==> src/rtl/seq_adder_pkg.sv <==
// seq_adder_pkg
// Shared definitions for the digit-serial adder/subtractor seq_adder_p:
//   - state_t  : control FSM states (IDLE, RUN, DONE)
//   - width_ok : elaboration-time check that WIDTH splits into whole digits
// No ports (package).
package seq_adder_pkg;

  typedef enum logic [1:0] {
    IDLE = 2'd0,
    RUN  = 2'd1,
    DONE = 2'd2
  } state_t;

  // True when the operand width is an exact, non-zero multiple of the digit.
  function automatic bit width_ok(input int width, input int digit);
    return (digit > 0) && (width >= digit) && ((width % digit) == 0);
  endfunction

endpackage

==> src/rtl/seq_adder_p_adder_digit.sv <==
// adder_digit
// Combinational ripple of DIGIT 1-bit full adders; one digit slice of the
// serial adder.
// Ports:
//   a, b   [DIGIT-1:0] in  : digit operands
//   cin                in  : carry into bit 0
//   sum    [DIGIT-1:0] out : digit sum
//   cout               out : carry out of the top bit
//   c_msb              out : carry into the top bit (used for signed overflow)
module adder_digit #(
  parameter int DIGIT = 4
) (
  input  logic [DIGIT-1:0] a,
  input  logic [DIGIT-1:0] b,
  input  logic             cin,
  output logic [DIGIT-1:0] sum,
  output logic             cout,
  output logic             c_msb
);

  logic [DIGIT:0] c;

  assign c[0] = cin;

  for (genvar gi = 0; gi < DIGIT; gi++) begin : g_fa
    assign sum[gi]  = a[gi] ^ b[gi] ^ c[gi];
    assign c[gi+1]  = (a[gi] & b[gi]) | (c[gi] & (a[gi] ^ b[gi]));
  end

  assign cout  = c[DIGIT];
  assign c_msb = c[DIGIT-1];

endmodule

==> src/rtl/seq_adder_p.sv <==
// seq_adder_p
// Digit-serial adder/subtractor: WIDTH-bit operands, DIGIT bits per clock,
// carry held in a register between digits. Valid/ready on both sides,
// one operation in flight at a time.
// Ports:
//   clk, rst (sync, active-high)
//   in_valid / in_ready    : operand handshake (in_ready only in IDLE)
//   inp1, inp2 [WIDTH-1:0] : operands A, B
//   c_in                   : carry-in, add mode only
//   sub                    : 0 = A+B+c_in, 1 = A-B
//   out_valid / out_ready  : result handshake
//   s_out [WIDTH-1:0]      : sum/difference (modulo 2^WIDTH)
//   c_out                  : carry out of MSB (sub: 1 = no borrow)
//   ovf                    : signed overflow, present only when the
//                            macro SEQ_ADDER_OVF_EN is defined
module seq_adder_p
  import seq_adder_pkg::*;
#(
  parameter int WIDTH = 16,
  parameter int DIGIT = 4
) (
  input  logic             clk,
  input  logic             rst,
  input  logic             in_valid,
  output logic             in_ready,
  input  logic [WIDTH-1:0] inp1,
  input  logic [WIDTH-1:0] inp2,
  input  logic             c_in,
  input  logic             sub,
  output logic             out_valid,
  input  logic             out_ready,
  output logic [WIDTH-1:0] s_out,
  output logic             c_out
`ifdef SEQ_ADDER_OVF_EN
  ,
  output logic             ovf
`endif
);

  localparam int NDIG = WIDTH / DIGIT;
  localparam int CW   = (NDIG > 1) ? $clog2(NDIG) : 1;
  localparam logic [CW-1:0] LAST = CW'(NDIG - 1);

  if (!width_ok(WIDTH, DIGIT)) begin : g_bad_width
    $error("seq_adder_p: WIDTH must be a non-zero multiple of DIGIT");
  end

  state_t           state_q, state_d;
  logic [CW-1:0]    cnt_q, cnt_d;
  logic [WIDTH-1:0] a_q, a_d;
  logic [WIDTH-1:0] b_q, b_d;
  logic             carry_q, carry_d;
  logic [WIDTH-1:0] sum_q, sum_d;
  logic             c_out_q, c_out_d;

  logic [DIGIT-1:0] dig_a, dig_b, dig_sum;
  logic             dig_cout, dig_cmsb;
  int               idx;

  // Bit offset of the digit currently being processed.
  assign idx   = int'(cnt_q) * DIGIT;
  assign dig_a = a_q[idx +: DIGIT];
  assign dig_b = b_q[idx +: DIGIT];

  adder_digit #(.DIGIT(DIGIT)) u_digit (
    .a     (dig_a),
    .b     (dig_b),
    .cin   (carry_q),
    .sum   (dig_sum),
    .cout  (dig_cout),
    .c_msb (dig_cmsb)
  );

`ifdef SEQ_ADDER_OVF_EN
  logic ovf_q, ovf_d;
  assign ovf = ovf_q;
`else
  // Carry-into-MSB only feeds the overflow flag; nothing uses it here.
  logic unused_cmsb;
  assign unused_cmsb = dig_cmsb;
`endif

  assign in_ready  = (state_q == IDLE);
  assign out_valid = (state_q == DONE);
  assign s_out     = sum_q;
  assign c_out     = c_out_q;

  always_comb begin
    state_d = state_q;
    cnt_d   = cnt_q;
    a_d     = a_q;
    b_d     = b_q;
    carry_d = carry_q;
    sum_d   = sum_q;
    c_out_d = c_out_q;
`ifdef SEQ_ADDER_OVF_EN
    ovf_d   = ovf_q;
`endif
    case (state_q)
      IDLE: begin
        if (in_valid) begin
          a_d = inp1;
          // Subtraction as A + ~B + 1; c_in is ignored in that mode.
          b_d     = sub ? ~inp2 : inp2;
          carry_d = sub ? 1'b1 : c_in;
          cnt_d   = '0;
          state_d = RUN;
        end
      end
      RUN: begin
        sum_d[idx +: DIGIT] = dig_sum;
        carry_d             = dig_cout;
        if (cnt_q == LAST) begin
          c_out_d = dig_cout;
`ifdef SEQ_ADDER_OVF_EN
          ovf_d   = dig_cmsb ^ dig_cout;
`endif
          state_d = DONE;
        end else begin
          cnt_d = cnt_q + 1'b1;
        end
      end
      DONE: begin
        if (out_ready) state_d = IDLE;
      end
      default: state_d = IDLE;
    endcase
  end

  always_ff @(posedge clk) begin
    if (rst) begin
      state_q <= IDLE;
      cnt_q   <= '0;
      a_q     <= '0;
      b_q     <= '0;
      carry_q <= 1'b0;
      sum_q   <= '0;
      c_out_q <= 1'b0;
`ifdef SEQ_ADDER_OVF_EN
      ovf_q   <= 1'b0;
`endif
    end else begin
      state_q <= state_d;
      cnt_q   <= cnt_d;
      a_q     <= a_d;
      b_q     <= b_d;
      carry_q <= carry_d;
      sum_q   <= sum_d;
      c_out_q <= c_out_d;
`ifdef SEQ_ADDER_OVF_EN
      ovf_q   <= ovf_d;
`endif
    end
  end

endmodule

==> config.mk <==
export PLATFORM = ihp-sg13g2
export DESIGN_NAME = seq_adder_p
export DESIGN_NICKNAME = d
export VERILOG_FILES = /design/src/rtl/seq_adder_pkg.sv /design/src/rtl/seq_adder_p_adder_digit.sv /design/src/rtl/seq_adder_p.sv
export SDC_FILE = /design/constraint.sdc
export NUM_CORES = 1
export LEC_CHECK = 0
export BUFFER_PORTS_ARGS = -buffer_cell sg13g2_buf_2
export CAP_MARGIN = 5
export CORE_ASPECT_RATIO = 0.75
export CORE_MARGIN = 24
export CORE_UTILIZATION = 50
export CTS_CLUSTER_SIZE = 4
export DETAILED_ROUTE_END_ITERATION = 6
export PLACE_DENSITY = 0.74
export SLEW_MARGIN = 20
export SYNTH_ARGS = -nofsm -noshare
export SYNTH_HDL_FRONTEND = slang
export SYNTH_SLANG_ARGS = --single-unit
==> constraint.sdc <==
create_clock -name clk -period 1.41 [get_ports clk]
set_input_delay 0.2115 -clock clk [delete_from_list [all_inputs] [get_ports clk]]
set_output_delay 0.2115 -clock clk [all_outputs]
set_load 0.1 [all_outputs]
==> impl_metrics.tcl, run 1 <==
set metrics [dict create \
    clock_path_buffers 2 \
    grt_pass1_vias 2666 \
    tightest_slew_ps 228.1 \
    yosys-top-cells-area "dfrbpq_1, nand2_1, nor2_1" \
    cp_slowest_cell "mux4_1" \
    cts_buffers 9 \
    hold_slack_ps 134.1 \
    rows 23 \
    antenna_left 0 \
    root_buffer "buf_4" \
    critical-path-max-stage-delay_ps 290 \
    seq_area_frac_synth_pct 49.48 \
    period_share_pct 94.13 \
    route.detailed.drc 0 \
    outcome "complete, no violations" \
    cts.sinks 54 \
    critPathMaxFanout 6 \
    cp.required_ps 1540 \
    dieHeight_um 137.6 \
    start_util_pct 51.67 \
    fmax_mhz 753.5 \
    drtIter0Drc 195 \
    synth_cell_types 28 \
    n_antenna_cell 0 \
    die_area_mm2 0.02303 \
    netlist_area_mm2 0.005347 \
    startpoint_type "flip-flop" \
    clkSlewWorstSetupHoldPaths_ps 50 \
    grt_antenna_before_repair 0 \
    syn2layout_area_growth_pct 22.16 \
    grt_max_degree 9 \
    hold_path.class "in2reg" \
    worstPathCellList "buf_8, mux4_1, a21oi_2, nor3_2, o21ai_1, buf_2, mux2_1, nand2_2" \
    htree_levels 3 \
    grt-ovfl-total 0 \
    final_cell_count_no_fill 464 \
    nets 502 \
    drt-total-wl_um 10350 \
    avgSynthCellArea_um2 16.50 \
    utilization_pct 63.11 \
    dieWidth_um 167.4 \
    vdd_drop_max_mv 6.573 \
    regToRegSetupSlack_ps 80 \
    synth_top_area_cell "dfrbpq_1" \
    viasPerCell 5.429 \
    slew_violations 0 \
    postLayoutSetupSlackWorst_ps 82.81 \
    placedCellCount 448 \
    core_mm2 0.01035 \
    critPathKind "reg2reg" \
    setup_viol 0 \
    place.gp.congestion 0.4997 \
    yosysTopAreaCellShare_pct 49.48 \
    rsz0062_at_grt "no" \
    drv_cap 0 \
    slew_headroom_pct 90.90 \
    drv_fanout 0 \
    ys_ff_latch 54 \
    dr.pass1.iters 4 \
    pin_count 57 \
    place_ws_ps 48.48 \
    placed_cell_area_mm2 0.006338 \
    crit_arrival_ps 1450 \
    vias 2519 \
    critPathCaptureType "flip-flop" \
    synthesis.instances 324 \
    wl_per_cell_um 22.30 \
    portBuffers 56 \
    drive_gt1_share_pct 17.89 \
    fin_crit_ps 1327 \
    yosys_warnings 1 \
    grt_use_total_pct 6.131 \
    clk_latency_ps 250 \
    fin_area_mm2 0.006532 \
    setup_tns_ps 0 \
    power_leakage_nw 268.1 \
    taps 0 \
    cellPowerDensity_mw_per_mm2 492.7 \
    dpl.hpwl_um 8327 \
    synth_ff_type "dfrbpq_1" \
    grt_pass1_wl_um 16330 \
    finalPower_mw 3.218 \
    fin_skew_ps 5.725 \
    cts_tree "built" \
    hold_violations 0 \
]
==> worst max-delay path, delay by kind of cell (launching register included) <==
| family | cells | cell delay [ps] |
|---|---|---|
| mux | 2 | 470 |
| buf+inv | 2 | 230 |
| compound gates | 2 | 220 |
| flops | 1 | 210 |
| simple gates | 2 | 90 |
==> layer usage <==
layer / global-route usage, % / share of wire (%) / routed length [um] / vias up
Metal1: - / - / - / 1355
Metal4: 0 / 1.1 / 111 / 2
Metal2: 14.61 / 53 / 5483 / 1128
Metal5: 0 / 0.058 / 6 / -
Metal3: 10.36 / 46 / 4746 / 34
==> synthesized netlist by cell type, types with 2 or more instances <==
| cell | instances |
|---|---|
| and2_1 | 3 |
| nand3b_1 | 4 |
| nor2_1 | 43 |
| mux4_1 | 8 |
| nor2_2 | 2 |
| o21ai_1 | 11 |
| inv_1 | 5 |
| xor2_1 | 17 |
| buf_1 | 19 |
| mux2_1 | 4 |
| xnor2_1 | 6 |
| nand3_1 | 2 |
| a22oi_1 | 6 |
| nand2_2 | 4 |
| a21oi_1 | 33 |
| or2_1 | 3 |
| dfrbpq_1 | 54 |
| and3_1 | 3 |
| buf_2 | 2 |
| nor2b_1 | 7 |
| nor3_1 | 22 |
| nand2_1 | 60 |
==> cell families (layout without fill, tap and decap cells) <==
group / Yosys count / after routing / share of synthesized area [%]
simple gates: 155 / 155 / 23.62
flops: 54 / 54 / 49.48
xor+xnor: 23 / 23 / 6.244
other cells: 1 / 54 / 0.1357
buf+inv: 27 / 114 / 4.276
mux: 12 / 12 / 7.058
compound gates: 52 / 52 / 9.192
==> flip-flops by register name (all words and copies together) (netlist names) <==
name,cells
a_q,16
b_q,16
s_out,16
cnt_q,2
state_q,2
c_out,1
carry_q,1
==> power by group <==
| group | switching [mW] | internal (mW) |
|---|---|---|
| Sequential | 0.0331 | 2.17 |
| Clock | 0.326 | 0.240 |
| Combinational | 0.266 | 0.186 |
| Total | 0.625 | 2.59 |
==> worst paths after layout <==
check	depth (start not counted)	endpoint	from
hold / removal	3	a_q[9]$_SDFFE_PP0P_	inp1[9]
hold reg to reg	2	s_out[13]$_SDFFE_PP0P_	s_out[13]$_SDFFE_PP0P_
setup reg to reg	8	s_out[15]$_SDFFE_PP0P_	cnt_q[0]$_SDFFE_PP0P_
setup / recovery	8	s_out[15]$_SDFFE_PP0P_	cnt_q[0]$_SDFFE_PP0P_
==> layout by cell type (no fill, tap or decap), drive strengths merged <==
cell and n:
a21o 1, a21oi 34, a22oi 6, and2 3, and3 3, buf 107, dfrbpq 54, inv 7
mux2 4, mux4 8, nand2 64, nand2b 1, nand3 2, nand3b 4, nor2 45, nor2b 7
nor3 23, o21ai 11, or2 3, tiehi 54, xnor2 6, xor2 17
==> what timing repair did <==
action / CTS / global route
resized for setup: 0 / 4
hold buffers: 0 / 0
setup endpoints to repair: 0 / 9
setup buffers: 0 / 5
==> area by class of cell <==
| cell class | count | area [um2] |
|---|---|---|
| fillers | 538 | 3818 |
| inverters | 5 | 27.22 |
| flip-flops and latches | 54 | 2649 |
| clock buffers | 9 | 130.6 |
| tie cells | 54 | 391.9 |
| repair buffers | 98 | 856.4 |
| multi-input cells | 242 | 2466 |
| clock inverters | 2 | 10.89 |
(Power assumes the default switching activity.)
==> inputs of run 2 (changes only) <==
==> constraint.sdc (replaced) <==
create_clock -name clk -period 1.7 [get_ports clk]
set_input_delay 0.255 -clock clk [delete_from_list [all_inputs] [get_ports clk]]
set_output_delay 0.255 -clock clk [all_outputs]
set_load 0.1 [all_outputs]
==> impl_metrics.tcl, run 2 (synthesis gave the netlist of run 1 again) <==
set metrics [dict create \
    grt_max_degree 9 \
    grt_use_total_pct 6.089 \
    drtIter0Drc 129 \
    rsz0062_at_grt "no" \
    hold_slack_ps 181.5 \
    dieWidth_um 167.4 \
    clk_latency_ps 240 \
    cp_slowest_cell "dfrbpq_1" \
    final_common_cell "nand2_1" \
    power_leakage_nw 266.2 \
    placed_cell_area_mm2 0.006247 \
    period_share_pct 92.87 \
    cts_resized 0 \
    layout_common_cells "nand2_1, buf_2, dfrbpq_1, tiehi, nor2_1" \
    endpoint "s_out[15]$_SDFFE_PP0P_" \
    core_mm2 0.01035 \
    critPathKind "reg2reg" \
    critPathCaptureType "flip-flop" \
    place_ws_ps 110.8 \
    hold_path.class "in2reg" \
    dieHeight_um 137.6 \
    syn2layout_area_growth_pct 19.48 \
    cellPowerDensity_mw_per_mm2 414.8 \
    dr.pass1.iters 5 \
    viasPerCell 5.322 \
    antenna_left 0 \
    setup_tns_ps 0 \
    crit_arrival_ps 1710 \
    drv_fanout 0 \
    grt_antenna_before_repair 0 \
    nets 488 \
    startpoint_type "flip-flop" \
    fmax_mhz 633.4 \
    regToRegSetupSlack_ps 120 \
    cts_buffers 9 \
    root_buffer "buf_4" \
    vias 2395 \
    route.detailed.drc 0 \
    vdd_drop_max_mv 3.756 \
    n_antenna_cell 0 \
    start_util_pct 51.67 \
    cts_hold_buf 0 \
    cts_tree "built" \
    fin_skew_ps 6.856 \
    rows 23 \
    critical-path-max-stage-delay_ps 380 \
    drv_cap 0 \
    utilization_pct 61.73 \
    drt-total-wl_um 10110 \
    fin_area_mm2 0.006389 \
    clock_path_buffers 2 \
    taps 0 \
    grt_pass1_vias 2553 \
    rr_worst_depth 6 \
    r2r-start "cnt_q[0]$_SDFFE_PP0P_" \
    slew_violations 0 \
    worst_r2r_endpoint "s_out[15]$_SDFFE_PP0P_" \
    cp.required_ps 1830 \
    critPathMaxFanout 8 \
    grt-ovfl-total 0 \
    drive_gt1_share_pct 16.89 \
    cts.sinks 54 \
    crit_start "cnt_q[0]$_SDFFE_PP0P_" \
    wl_per_cell_um 22.46 \
    portBuffers 56 \
    pin_count 57 \
    setup_viol 0 \
    die_area_mm2 0.02303 \
    worstPathCellList "mux4_1, a21oi_2, nor3_2, o21ai_1, mux2_1, nand2_2" \
    dpl.hpwl_um 8367 \
    postLayoutSetupSlackWorst_ps 121.1 \
    grt_pass1_wl_um 16100 \
    htree_levels 3 \
    clkSlewWorstSetupHoldPaths_ps 50 \
    cts_setup_buffers 0 \
    fin_crit_ps 1579 \
    place.gp.congestion 0.5028 \
    slew_headroom_pct 86.97 \
    tightest_slew_ps 326.8 \
    hold_violations 0 \
    outcome "complete, no violations" \
]
[run 2: worst min-delay path by stage]
stage,from,endpoint,slack (ps),cells past startpoint
2_1_floorplan,a_q[4]$_SDFFE_PP0P_,a_q[4]$_SDFFE_PP0P_,280,2
4_1_cts,inp1[4],a_q[4]$_SDFFE_PP0P_,170,3
3_3_place_gp,s_out[13]$_SDFFE_PP0P_,s_out[13]$_SDFFE_PP0P_,290,2
6_report,inp1[4],a_q[4]$_SDFFE_PP0P_,180,3
5_1_grt,inp1[4],a_q[4]$_SDFFE_PP0P_,160,3
3_5_place_dp,a_q[9]$_SDFFE_PP0P_,a_q[9]$_SDFFE_PP0P_,290,2
[run 2: worst max-delay path: cells and delay by family, from the launching register on]
kind	cells	cell delay [ps]
AOI/OAI and AO/OA	2	380
DFF	1	380
muxes	2	610
and+or+nand+nor	2	80
[run 2: layer usage]
| layer | up-vias | track usage [%] | wire [um] |
|---|---|---|---|
| Metal5 | - | 0 | 0 |
| Metal2 | 1050 | 14.88 | 5336 |
| Metal1 | 1323 | - | - |
| Metal4 | 0 | 0 | 135 |
| Metal3 | 22 | 9.997 | 4634 |
[run 2: area by class of cell]
cell class,count,area (um2)
Tie cell,54,391.9
Clock inverter,2,10.89
Fill cell,582,3961
Multi-Input combinational cell,242,2466
Inverter,5,27.22
Sequential cell,54,2645
Clock buffer,9,130.6
Timing Repair Buffer,84,716.7
[run 2: metrics by stage]
| step | power, mW | std cells |
|---|---|---|
| floorplan | 2.103 | 377 |
| global placement | 2.194 | 439 |
| detailed placement | 2.203 | 439 |
| CTS | 2.660 | 450 |
| global route | 2.745 | 450 |
| finish | 2.650 | 450 |
[run 2: power by group]
part	internal, mW	total (mW)	switching [mW]
combinational	0.141	0.350	0.209
clock	0.199	0.471	0.272
sequential	1.80	1.83	0.0326
total	2.14	2.65	0.514
==> inputs of run 3 (changes only) <==
==> constraint.sdc (replaced) <==
create_clock -name clk -period 1.7 [get_ports clk]
set_input_delay 0.085 -clock clk [delete_from_list [all_inputs] [get_ports clk]]
set_output_delay 0.085 -clock clk [all_outputs]
set_load 0.1 [all_outputs]
==> impl_metrics.tcl, run 3 (synthesis gave the netlist of run 1 again) <==
set metrics [dict create \
    start_util_pct 51.67 \
    clock_path_buffers 2 \
    wl_per_cell_um 23.03 \
    critPathCaptureType "flip-flop" \
    grt_use_total_pct 6.215 \
    die_area_mm2 0.02303 \
    grt_pass1_wl_um 16530 \
    viasPerCell 5.529 \
    slew_violations 0 \
    drt-total-wl_um 10450 \
    drive_gt1_share_pct 17.18 \
    cts_setup_buffers 0 \
    cts_resized 0 \
    cts_buffers 9 \
    cp_num_buf_inv 1 \
    placedCellCount 438 \
    setup_viol 0 \
    fill_cells 545 \
    clk_latency_ps 240 \
    grt_pass1_vias 2648 \
    rows 23 \
    hold_slack_ps 17.06 \
    pin_count 57 \
    fin_area_mm2 0.006486 \
    final_cell_count_no_fill 454 \
    worstPathCellList "buf_8, mux4_1, a21oi_2, nor3_2, o21ai_1, mux2_1, nand2_2" \
    outcome "complete, no violations" \
    slew_headroom_pct 84.55 \
    drv_fanout 0 \
    tightest_slew_ps 387.5 \
    critPathMaxFanout 7 \
    syn2layout_area_growth_pct 21.31 \
    hold_path.class "in2reg" \
    multi_input_area_mm2 0.002466 \
    core_mm2 0.01035 \
    cp.required_ps 1830 \
    fmax_mhz 645.8 \
    dr.pass1.iters 4 \
    root_buffer "buf_4" \
    fin_crit_ps 1549 \
    drv_cap 0 \
    taps 0 \
    period_share_pct 91.09 \
    vdd_drop_max_mv 3.410 \
    finalPower_mw 2.661 \
    dpl.hpwl_um 8487 \
    regArea_mm2 0.002645 \
    power_leakage_nw 270.1 \
    grt_max_degree 9 \
    path_delay_family "multiplexers" \
    cts_hold_buf 1 \
    grt-ovfl-total 0 \
    setup_tns_ps 0 \
    cp_slowest_cell "mux4_1" \
    placed_cell_area_mm2 0.006263 \
    dieHeight_um 137.6 \
    nets 492 \
    dieWidth_um 167.4 \
    layout_common_cells "nand2_1, buf_2, dfrbpq_1, tiehi, nor2_1" \
    n_antenna_cell 0 \
    place.gp.congestion 0.4992 \
    portBuffers 56 \
    htree_levels 3 \
    clkSlewWorstSetupHoldPaths_ps 50 \
    cts.sinks 54 \
    route.detailed.drc 0 \
    vias 2510 \
    critical-path-max-stage-delay_ps 290 \
    cellPowerDensity_mw_per_mm2 410.2 \
    place_ws_ps 189.4 \
    fin_skew_ps 5.652 \
    critPathKind "reg2reg" \
    final_common_cell "nand2_1" \
    drtIter0Drc 113 \
    postLayoutSetupSlackWorst_ps 151.4 \
    antenna_left 0 \
    crit_arrival_ps 1670 \
    startpoint_type "flip-flop" \
    utilization_pct 62.68 \
    hold_violations 0 \
    rsz0062_at_grt "no" \
    cts_tree "built" \
    grt_antenna_before_repair 0 \
]
## run 3: cell types whose count changed in the layout (fill, tap and decap cells not counted)
cell / delta
dlygate4sd3_1: +5
buf_4: +1
buf_8: +1
buf_1: -3
## run 3: tightest hold or removal path: cells and delay by family
kind	cells	cell delay [ps]
compound gates	1	50
simple gates	1	30
buf+inv	1	60
## run 3: cell type report
type,instances,area share [%]
tie,54,6.042
timing repair buffer,88,12.56
clock inverter,2,0.1678
sequential,54,40.78
clock buffer,9,2.014
multi-input combinational,242,38.01
inverter,5,0.4196
## run 3: routing by layer
metal | up-vias | wire length (um) | GRT usage [%] | part of all wire [%]
Metal2 | 1136 | 5498 | 15.11 | 53
Metal1 | 1337 | - | - | -
Metal5 | - | 8 | 0 | 0.077
Metal3 | 35 | 4755 | 10.27 | 45
Metal4 | 2 | 192 | 0 | 1.8
## run 3: report_power, final
group          total [mW]  internal (mW)  switching, mW
Sequential           1.83           1.80         0.0298
Clock               0.466          0.199          0.267
Combinational       0.368          0.150          0.218
Total                2.66           2.15          0.515
## run 3: final timing paths
check / startpoint / cells after the start / slack, ps / end
worst max-delay path: cnt_q[0]$_SDFFE_PP0P_ / 7 / 150 / s_out[3]$_SDFFE_PP0P_
worst min-delay path: inp1[15] / 3 / 20 / a_q[15]$_SDFFE_PP0P_
worst max register to register: cnt_q[0]$_SDFFE_PP0P_ / 7 / 150 / s_out[3]$_SDFFE_PP0P_
worst min register to register: a_q[11]$_SDFFE_PP0P_ / 2 / 300 / a_q[11]$_SDFFE_PP0P_
